===== config.mk =====
export PLATFORM = asap7
export DESIGN_NAME = linear_accumulator
export DESIGN_NICKNAME = d
export VERILOG_FILES = /design/src/rtl/linear_pkg.sv /design/src/rtl/requant_stage.sv /design/src/rtl/linear_accumulator.sv
export SDC_FILE = /design/constraint.sdc
export NUM_CORES = 2
export LEC_CHECK = 0
export BUFFER_PORTS_ARGS = -buffer_cell BUFx2_ASAP7_75t_R
export CAP_MARGIN = 20
export CORE_UTILIZATION = 30
export CORNER = BC
export DETAILED_ROUTE_END_ITERATION = 12
export GPL_ROUTABILITY_DRIVEN = 1
export PLACE_DENSITY_LB_ADDON = 0.15
export SYNTH_ARGS = -nofsm -noshare
export SYNTH_HDL_FRONTEND = slang
export SYNTH_SLANG_ARGS = --single-unit

===== constraint.sdc =====
# times in ps, capacitances in fF
create_clock -name clk -period 1910 [get_ports clk]
set_input_delay 286.5 -clock clk [delete_from_list [all_inputs] [get_ports clk]]
set_output_delay 286.5 -clock clk [all_outputs]
set_load 3 [all_outputs]

===== src/rtl/linear_pkg.sv =====
// Shared types and widths for the linear (fully-connected) datapath.
package linear_pkg;

    localparam int unsigned ACC_W   = 32;
    localparam int unsigned PROD_W  = 48;
    localparam int unsigned ZP_W    = 8;
    localparam int unsigned MULT_W  = 16;
    localparam int unsigned SHIFT_W = 5;

    typedef enum logic [1:0] {
        ACCUM,
        CORRECT,
        SCALE,
        HOLD
    } acc_state_t;

endpackage


===== src/rtl/requant_stage.sv =====
// Registered requantization: signed multiply by an unsigned multiplier, rounding
// arithmetic right shift (round half up) and clamp to an unsigned OUT_W-bit range.
module requant_stage
    import linear_pkg::*;
#(
    parameter int unsigned OUT_W = 8
) (
    input  logic               clk,
    input  logic               rst_n,
    input  logic               load,
    input  logic [ACC_W-1:0]   corr,
    input  logic [MULT_W-1:0]  mult,
    input  logic [SHIFT_W-1:0] shift,
    output logic [OUT_W-1:0]   out_data
);

    // One guard bit above PROD_W so the rounding add can never overflow.
    localparam int unsigned EXT_W = PROD_W + 1;
    localparam logic signed [EXT_W-1:0] MaxVal = EXT_W'((64'd1 << OUT_W) - 64'd1);

    logic signed [EXT_W-1:0] corr_ext;
    logic signed [EXT_W-1:0] mult_ext;
    logic signed [EXT_W-1:0] prod;
    logic signed [EXT_W-1:0] half;
    logic signed [EXT_W-1:0] rnd;
    logic [OUT_W-1:0]        clamped;
    logic [OUT_W-1:0]        out_data_q;

    always_comb begin
        corr_ext = {{(EXT_W - ACC_W){corr[ACC_W-1]}}, corr};
        mult_ext = {{(EXT_W - MULT_W){1'b0}}, mult};
        prod     = corr_ext * mult_ext;
        half     = '0;
        if (shift != '0) begin
            half[shift - SHIFT_W'(1)] = 1'b1;
        end
        rnd = (prod + half) >>> shift;
        if (rnd[EXT_W-1]) begin
            clamped = '0;
        end else if (rnd > MaxVal) begin
            clamped = '1;
        end else begin
            clamped = rnd[OUT_W-1:0];
        end
    end

    always_ff @(posedge clk or negedge rst_n) begin
        if (!rst_n) begin
            out_data_q <= '0;
        end else if (load) begin
            out_data_q <= clamped;
        end
    end

    assign out_data = out_data_q;

endmodule


===== src/rtl/linear_accumulator.sv =====
// Accumulates BEATS multiplier beats into one neuron, applies zero-point and bias
// correction, requantizes and presents the activation on a valid/ready output.
module linear_accumulator
    import linear_pkg::*;
#(
    parameter int unsigned BEATS = 4,
    parameter int unsigned OUT_W = 8
) (
    input  logic               clk,
    input  logic               rst_n,
    input  logic               in_valid,
    output logic               in_ready,
    input  logic [ACC_W-1:0]   in_acc,
    input  logic [ACC_W-1:0]   in_ai,
    input  logic [ZP_W-1:0]    w_zp,
    input  logic [ACC_W-1:0]   bias,
    input  logic [MULT_W-1:0]  mult,
    input  logic [SHIFT_W-1:0] shift,
    output logic               out_valid,
    input  logic               out_ready,
    output logic [OUT_W-1:0]   out_data
);

    localparam int unsigned CntW = (BEATS > 1) ? $clog2(BEATS) : 1;
    localparam logic [CntW-1:0] LastBeat = CntW'(BEATS - 1);

    acc_state_t         state_q, state_d;
    logic [CntW-1:0]    beat_cnt_q, beat_cnt_d;
    logic [ACC_W-1:0]   sum_acc_q, sum_acc_d;
    logic [ACC_W-1:0]   sum_ai_q, sum_ai_d;
    logic [ZP_W-1:0]    w_zp_q, w_zp_d;
    logic [ACC_W-1:0]   bias_q, bias_d;
    logic [MULT_W-1:0]  mult_q, mult_d;
    logic [SHIFT_W-1:0] shift_q, shift_d;
    logic [ACC_W-1:0]   corr_q, corr_d;
    logic               out_valid_q, out_valid_d;
    logic               rq_load;
    logic [ACC_W-1:0]   zp_prod;

    // Truncation to ACC_W is intended: the correction is defined modulo 2^32.
    assign zp_prod = {{(ACC_W - ZP_W){1'b0}}, w_zp_q} * sum_ai_q;

    always_comb begin
        state_d     = state_q;
        beat_cnt_d  = beat_cnt_q;
        sum_acc_d   = sum_acc_q;
        sum_ai_d    = sum_ai_q;
        w_zp_d      = w_zp_q;
        bias_d      = bias_q;
        mult_d      = mult_q;
        shift_d     = shift_q;
        corr_d      = corr_q;
        out_valid_d = out_valid_q;
        rq_load     = 1'b0;

        unique case (state_q)
            ACCUM: begin
                if (in_valid) begin
                    sum_acc_d = sum_acc_q + in_acc;
                    sum_ai_d  = sum_ai_q + in_ai;
                    if (beat_cnt_q == LastBeat) begin
                        beat_cnt_d = '0;
                        w_zp_d     = w_zp;
                        bias_d     = bias;
                        mult_d     = mult;
                        shift_d    = shift;
                        state_d    = CORRECT;
                    end else begin
                        beat_cnt_d = beat_cnt_q + CntW'(1);
                    end
                end
            end
            CORRECT: begin
                corr_d  = sum_acc_q - zp_prod + bias_q;
                state_d = SCALE;
            end
            SCALE: begin
                rq_load     = 1'b1;
                out_valid_d = 1'b1;
                state_d     = HOLD;
            end
            HOLD: begin
                if (out_ready) begin
                    out_valid_d = 1'b0;
                    sum_acc_d   = '0;
                    sum_ai_d    = '0;
                    state_d     = ACCUM;
                end
            end
            default: state_d = ACCUM;
        endcase
    end

    always_ff @(posedge clk or negedge rst_n) begin
        if (!rst_n) begin
            state_q     <= ACCUM;
            beat_cnt_q  <= '0;
            sum_acc_q   <= '0;
            sum_ai_q    <= '0;
            w_zp_q      <= '0;
            bias_q      <= '0;
            mult_q      <= '0;
            shift_q     <= '0;
            corr_q      <= '0;
            out_valid_q <= 1'b0;
        end else begin
            state_q     <= state_d;
            beat_cnt_q  <= beat_cnt_d;
            sum_acc_q   <= sum_acc_d;
            sum_ai_q    <= sum_ai_d;
            w_zp_q      <= w_zp_d;
            bias_q      <= bias_d;
            mult_q      <= mult_d;
            shift_q     <= shift_d;
            corr_q      <= corr_d;
            out_valid_q <= out_valid_d;
        end
    end

    requant_stage #(
        .OUT_W(OUT_W)
    ) u_requant (
        .clk     (clk),
        .rst_n   (rst_n),
        .load    (rq_load),
        .corr    (corr_q),
        .mult    (mult_q),
        .shift   (shift_q),
        .out_data(out_data)
    );

    assign in_ready  = (state_q == ACCUM);
    assign out_valid = out_valid_q;

endmodule


; After elaboration in Yosys (flattened, before gate mapping)
; Cells that the tools add are included.
[op_classes]
addsub = 7
multipliers = 2
div = 0
magnitude_cmp = 3
n_eq_ne = 7
shifts = 1
muxes = 18
bitwise_logic = 0
n_reduce_logical = 10
[ops]
columns = operator, count
row1 = 2-to-1 mux 32 bit, 4
row2 = case mux 32 bit (2 select lines), 2
row3 = adder 32 bit, 3
row4 = adder 49 x 33 -> 49 bit, 1
row5 = "> comparator 49 x 9 -> 1 bit, second input constant", 1
row6 = multiplier 32 x 17 -> 49 bit, 1
row7 = >>> shifter 49 x 5 -> 49 bit, 1
row8 = multiplier 8 x 32 -> 32 bit, 1
row9 = subtractor 32 bit, 1
row10 = 2-to-1 mux 8 bit, 2
row11 = AND reduction 3 bit, 3
row12 = 2-to-1 mux 2 bit, 4
row13 = case mux 2 bit (4 select lines), 1
row14 = "< comparator 5 x 7 -> 1 bit, second input constant", 1
row15 = "equality test 2 bit, second input constant", 3
row16 = demux 1 bit (select 5 bit), 1
row17 = "greater-or-equal comparator 5 x 1 -> 1 bit, second input constant", 1
row18 = nonzero test 5 bit, 1
row19 = "subtractor 5 x 1 -> 5 bit, second input constant", 1
row20 = "inequality test 2 bit, second input constant", 2
row21 = AND reduction 2 bit, 2
row22 = nonzero test 2 bit, 2
row23 = 2-to-1 mux 1 bit, 3
row24 = "adder 2 x 1 -> 2 bit, second input constant", 1
row25 = 5 further kinds, 5
[totals]
regBits = 170
latch_bits = 0
mem_bits_rw = 0
romBits = 0
input_bits = 129
output_inout_bits = 10
elab_cells = 59
memories = 0

; Depth between registers and ports, before layout
[depth]
depth_word = 11
depth_mapped = 43

; Cells and area by module
; From an unflattened synthesis, not the netlist that was laid out.
[hier_totals]
hier_cells = 5531
hier_area_um2 = 617.507
[by_module_without_submodules]
columns = mod, instances, cells_each, area_each_um2
row1 = requant_stage, 1, 3436, 358.595
row2 = linear_accumulator, 1, 2095, 258.912

; Worst setup path before layout
; Ideal clock, no wire load.
[synth_timing]
path_type = flip-flop to flip-flop
start = register w_zp_q[0]
end = register corr_q[31]
t_arrival_ps = 933.7
path_slack_ps = 961.5
stages_incl_launch_ff = 44
n_path_buf = 2
period_less_slack_ps = 948.5
cell_sequence = DFFASRHQNx1 BUFx2 BUFx2 OR2x2 FAx1 XNOR2x2 OR3x1 AND2x2 XNOR2x2 FAx1 INVx1 FAx1 INVx1 FAx1 INVx1 FAx1 MAJx2 MAJx2 (+8 left out) NAND2x1 OR3x1 OA211x2 MAJx2 MAJx2 MAJx2 MAJx2 MAJx2 MAJx2 MAJx2 MAJx2 FAx1 XNOR2x2 XNOR2x2 XNOR2x2 XNOR2x2 XNOR2x2 AO21x1
[synth_via]
elab_chain_len = 3
[synth_lines]
columns = item, line
row1 = start: declaration, linear_accumulator.sv:31  ; logic [ZP_W-1:0] w_zp_q, w_zp_d;
row2 = start signal: assignment, linear_accumulator.sv:111  ; w_zp_q <= w_zp_d;
row3 = multiplier 8 x 32 -> 32 bit, linear_accumulator.sv:41  ; assign zp_prod = {{(ACC_W - ZP_W){1'b0}}, w_zp_q} * sum_ai_q;
row4 = subtractor 32 bit, linear_accumulator.sv:74  ; corr_d = sum_acc_q - zp_prod + bias_q;
row5 = adder 32 bit, linear_accumulator.sv:74
row6 = end signal: assignment, linear_accumulator.sv:115  ; corr_q <= corr_d;
row7 = end: declaration, linear_accumulator.sv:35  ; logic [ACC_W-1:0] corr_q, corr_d;
; No other way between the ends.
; A chain may end at the register's enable or synchronous reset.

; Worst setup path after layout
[layout_timing]
start = register shift_q[1]
end = register u_requant.out_data_q[2], in the netlist u_requant.out_data[2]
[layout_via]
elab_chain_len = 11
elab_cells_between_ends = 13
classes_between = 2 x add/sub / 3 x order compare / 1 x shift / 5 x mux / 2 x reduce/logical
[layout_lines]
columns = item, line
row1 = start: declaration, linear_accumulator.sv:34  ; logic [SHIFT_W-1:0] shift_q, shift_d;
row2 = start signal: assignment, linear_accumulator.sv:114  ; shift_q <= shift_d;
row3 = subtractor 5 x 1 -> 5 bit, requant_stage.sv:35  ; half[shift - SHIFT_W'(1)] = 1'b1;
row4 = < comparator 5 x 7 -> 1 bit (implied by the code) or greater-or-equal comparator 5 x 1 -> 1 bit (tied branches), requant_stage.sv:35
row5 = logical AND 1 bit (implied by the code), requant_stage.sv:35
row6 = 2-to-1 mux 1 bit (implied by the code), requant_stage.sv:35
row7 = demux 1 bit (select 5 bit), requant_stage.sv:35
row8 = 2-to-1 mux 32 bit, requant_stage.sv:34  ; if (shift != '0) begin
row9 = adder 49 x 33 -> 49 bit, requant_stage.sv:37  ; rnd = (prod + half) >>> shift;
row10 = >>> shifter 49 x 5 -> 49 bit (*), requant_stage.sv:37
row11 = > comparator 49 x 9 -> 1 bit, requant_stage.sv:40  ; end else if (rnd > MaxVal) begin
row12 = 2-to-1 mux 8 bit, requant_stage.sv:40
row13 = 2-to-1 mux 8 bit (*), requant_stage.sv:38  ; if (rnd[EXT_W-1]) begin
row14 = end signal: assignment, requant_stage.sv:51  ; out_data_q <= clamped;
row15 = end: declaration, requant_stage.sv:27  ; logic [OUT_W-1:0] out_data_q;
; Mark *: on every way between the ends. The rest lies on a longest branch, timed or not.

==> reports/summary.txt <==
status -> complete, no violations
WL M4 -> 797 um
Max Clock Freq -> 0.958 GHz
Post-DP HPWL -> 12900 um
Max Cap Viol -> 0
Syn. warnings -> 1
DRC -> 0
Max Used Layer -> M5
FF+latch count, synth -> 170
Synth area leader -> FAx1
synth cell count leaders -> INVx1, NOR2x1, FAx1, BUFx2, OR2x2
Critical Path Start Type -> flop
Avg WL per Cell -> 2.70 um
worst setup margin -> 866 ps
most common cell in the netlist -> INVx1
antenna-violating nets left -> 0
post-synthesis sequential area ratio -> 10.7%
Core Region -> 1990 um^2
Detailed Routing Iterations Pass 1 -> 5
Tightest Pin Transition -> 225 ps
Die W -> 46.8 um
Arrival @ worst endpoint -> 1103 ps
CTS hold repair buffers -> 0
Final Max Tran Viols -> 0
top-area cell type share of the netlist area -> 23.9%
CTS tree -> built
Critical Path Fanout Max -> 32
PostCTS Resize Cnt -> 0
grt total ovfl -> 0
Post-CTS Setup Repair Bufs -> 0
H-tree depth -> 4
Skew-Pair Late Insertion Delay -> 77 ps
Place WS -> 882 ps
XOR/XNOR Fraction of Synth Area -> 9.42%
Worst setup EP type -> flop
CTS Sinks -> 170
simple-gate share of the synthesized area -> 25.0%
Root Buffer Master -> BUFx16f
Primary FF master, synth -> DFFASRHQNx1
Inserted Clock Buffers -> 17
Ports -> 139
Clock transition at path regs -> 14 ps
Vias -> 42800
number of antenna diodes -> 0
unrepaired setup endpoints after global routing -> false
Longest Clk Path Bufs -> 2
syn_area_per_cell -> 0.111 um^2
clk_skew -> 25.7 ps
Worst EP required -> 1969 ps
NumNets Final -> 6319
Post-Syn Instances -> 5415
synth unique cells -> 47
Final Hold Viols -> 0
setup_tns -> 0 ps
WL M3 -> 8490 um
Die Footprint -> 2190 um^2
combinational family with the most area after synthesis -> adder cells
WS Path Type -> reg2reg
adder-cell share of the synthesized area -> 26.4%
Area contributors post-synth -> FAx1, DFFASRHQNx1, NOR2x1, INVx1, XNOR2x2
first-pass GRT wire length -> 24200 um
Cell Rows -> 165
Final Critical Period -> 1044 ps
vias per inst -> 7.24
Layout area overhead -> 3.75%
die height -> 46.8 um
Worst Hold Class -> reg2reg
vias in the first global route -> 41100
share of layout cells above drive strength 1 -> 25.8%
Port Buffers -> 138
synthesized area -> 603 um^2
Slew headroom -> 29.6%
GP Congestion -> 0.578
Final Cycle Share -> 54.7%
initial core utilization -> 30.2%
largest net degree at the start of global routing -> 79
M2 WL -> 6450 um
area fraction in compound gates after synthesis -> 15.4%
total track usage -> 8.84%
final WL -> 15900 um
asr flop ratio synth -> 100%
final setup fails -> 0
drt first-iter violations -> 1023
worst max-delay path: stages (launching register included):
cell and delay, ps:
DFFASRHQNx1 111, INVx1 86, BUFx3 44, AND3x1 36, AND3x1 24, FAx1 15, INVx1 15, FAx1 31
INVx1 14, FAx1 49, XOR2x2 34, FAx1 103, XNOR2x2 37, OR2x2 21, OR3x1 21, AO21x2 23
AOI21x1 24, AOI21x1 23, OR4x1 59, AND4x1 24, AO221x1 26, OA33x2 32, OR4x1 27, AO222x2 30
OA21x2 13, OR4x1 26, AO221x1 37, OA21x2 22
state kept, by name, indices dropped and copies added (netlist names):
| name | count |
|---|---|
| bias_q | 32 |
| sum_ai_q | 32 |
| corr_q | 32 |
| u_requant.out_data | 8 |
| out_valid | 1 |
| sum_acc_q | 32 |
| mult_q | 16 |
| state_q | 2 |
| w_zp_q | 8 |
| shift_q | 5 |
| beat_cnt_q | 2 |
cells by family after synthesis:
kind of cell,after synthesis
compound gates,796
other cells,1
flops,170
buf+inv,1590
simple gates,1681
xor+xnor,354
fa+ha+maj,823
placed cells by master, fill, tap and decap left out, drive strengths merged, types with 41 or more instances in the layout:
cell type	n
AND2	169
AND3	128
AO21	225
AOI21	67
BUF	211
DFFASRHQN	170
FA	706
INV	1284
MAJ	117
NAND2	173
NOR2	715
OA21	143
OA211	79
OAI21	93
OR2	275
OR3	106
OR4	41
TIEHI	170
XNOR2	224
XOR2	130
worst paths after layout:
kind                                    from                    end  slack, ps  cells past startpoint
worst max-delay path              shift_q[1]  u_requant.out_data[2]        866                     27
worst min-delay path            sum_acc_q[1]           sum_acc_q[1]         39                      1
worst max register to register    shift_q[1]  u_requant.out_data[2]        866                     27
worst min register to register  sum_acc_q[1]           sum_acc_q[1]         39                      1
max in group asynchronous              rst_n             mult_q[10]       1502                      3
min in group asynchronous              rst_n          sum_acc_q[15]        219                      1
per-layer routing:
layer  vias to the layer above  GRT usage, %
M6                           0             0
M2                       26100          20.7
M7                           -             0
M3                        1603          19.4
M5                           0          1.04
M4                         140          1.45
M1                       15000             -
stage by stage:
step           util (%)  cell area, um^2  instances  hold slack (ps)
6_report           31.4              626       5910             39.5
2_1_floorplan         -              610       5584             37.7
5_1_grt            31.4              626       5910             40.5
3_5_place_dp       30.8              615       5878             38.8
4_1_cts            31.4              626       5910             39.4
3_3_place_gp       30.8              614       5877             38.9
cell type report:
class	count	area [um^2]
Sequential cell	170	64.4
Clock inverter	11	2.96
Timing Repair Buffer	190	14.9
Tie cell	170	7.44
Tap cell	413	12.0
Multi-Input combinational cell	3654	460
Inverter	1281	56.0
Clock buffer	21	7.93
Fill cell	9999	1370
Power is left out: the tool's default activity adds up to more than one toggle a clock period on the data nets, which glitch-free logic cannot reach.
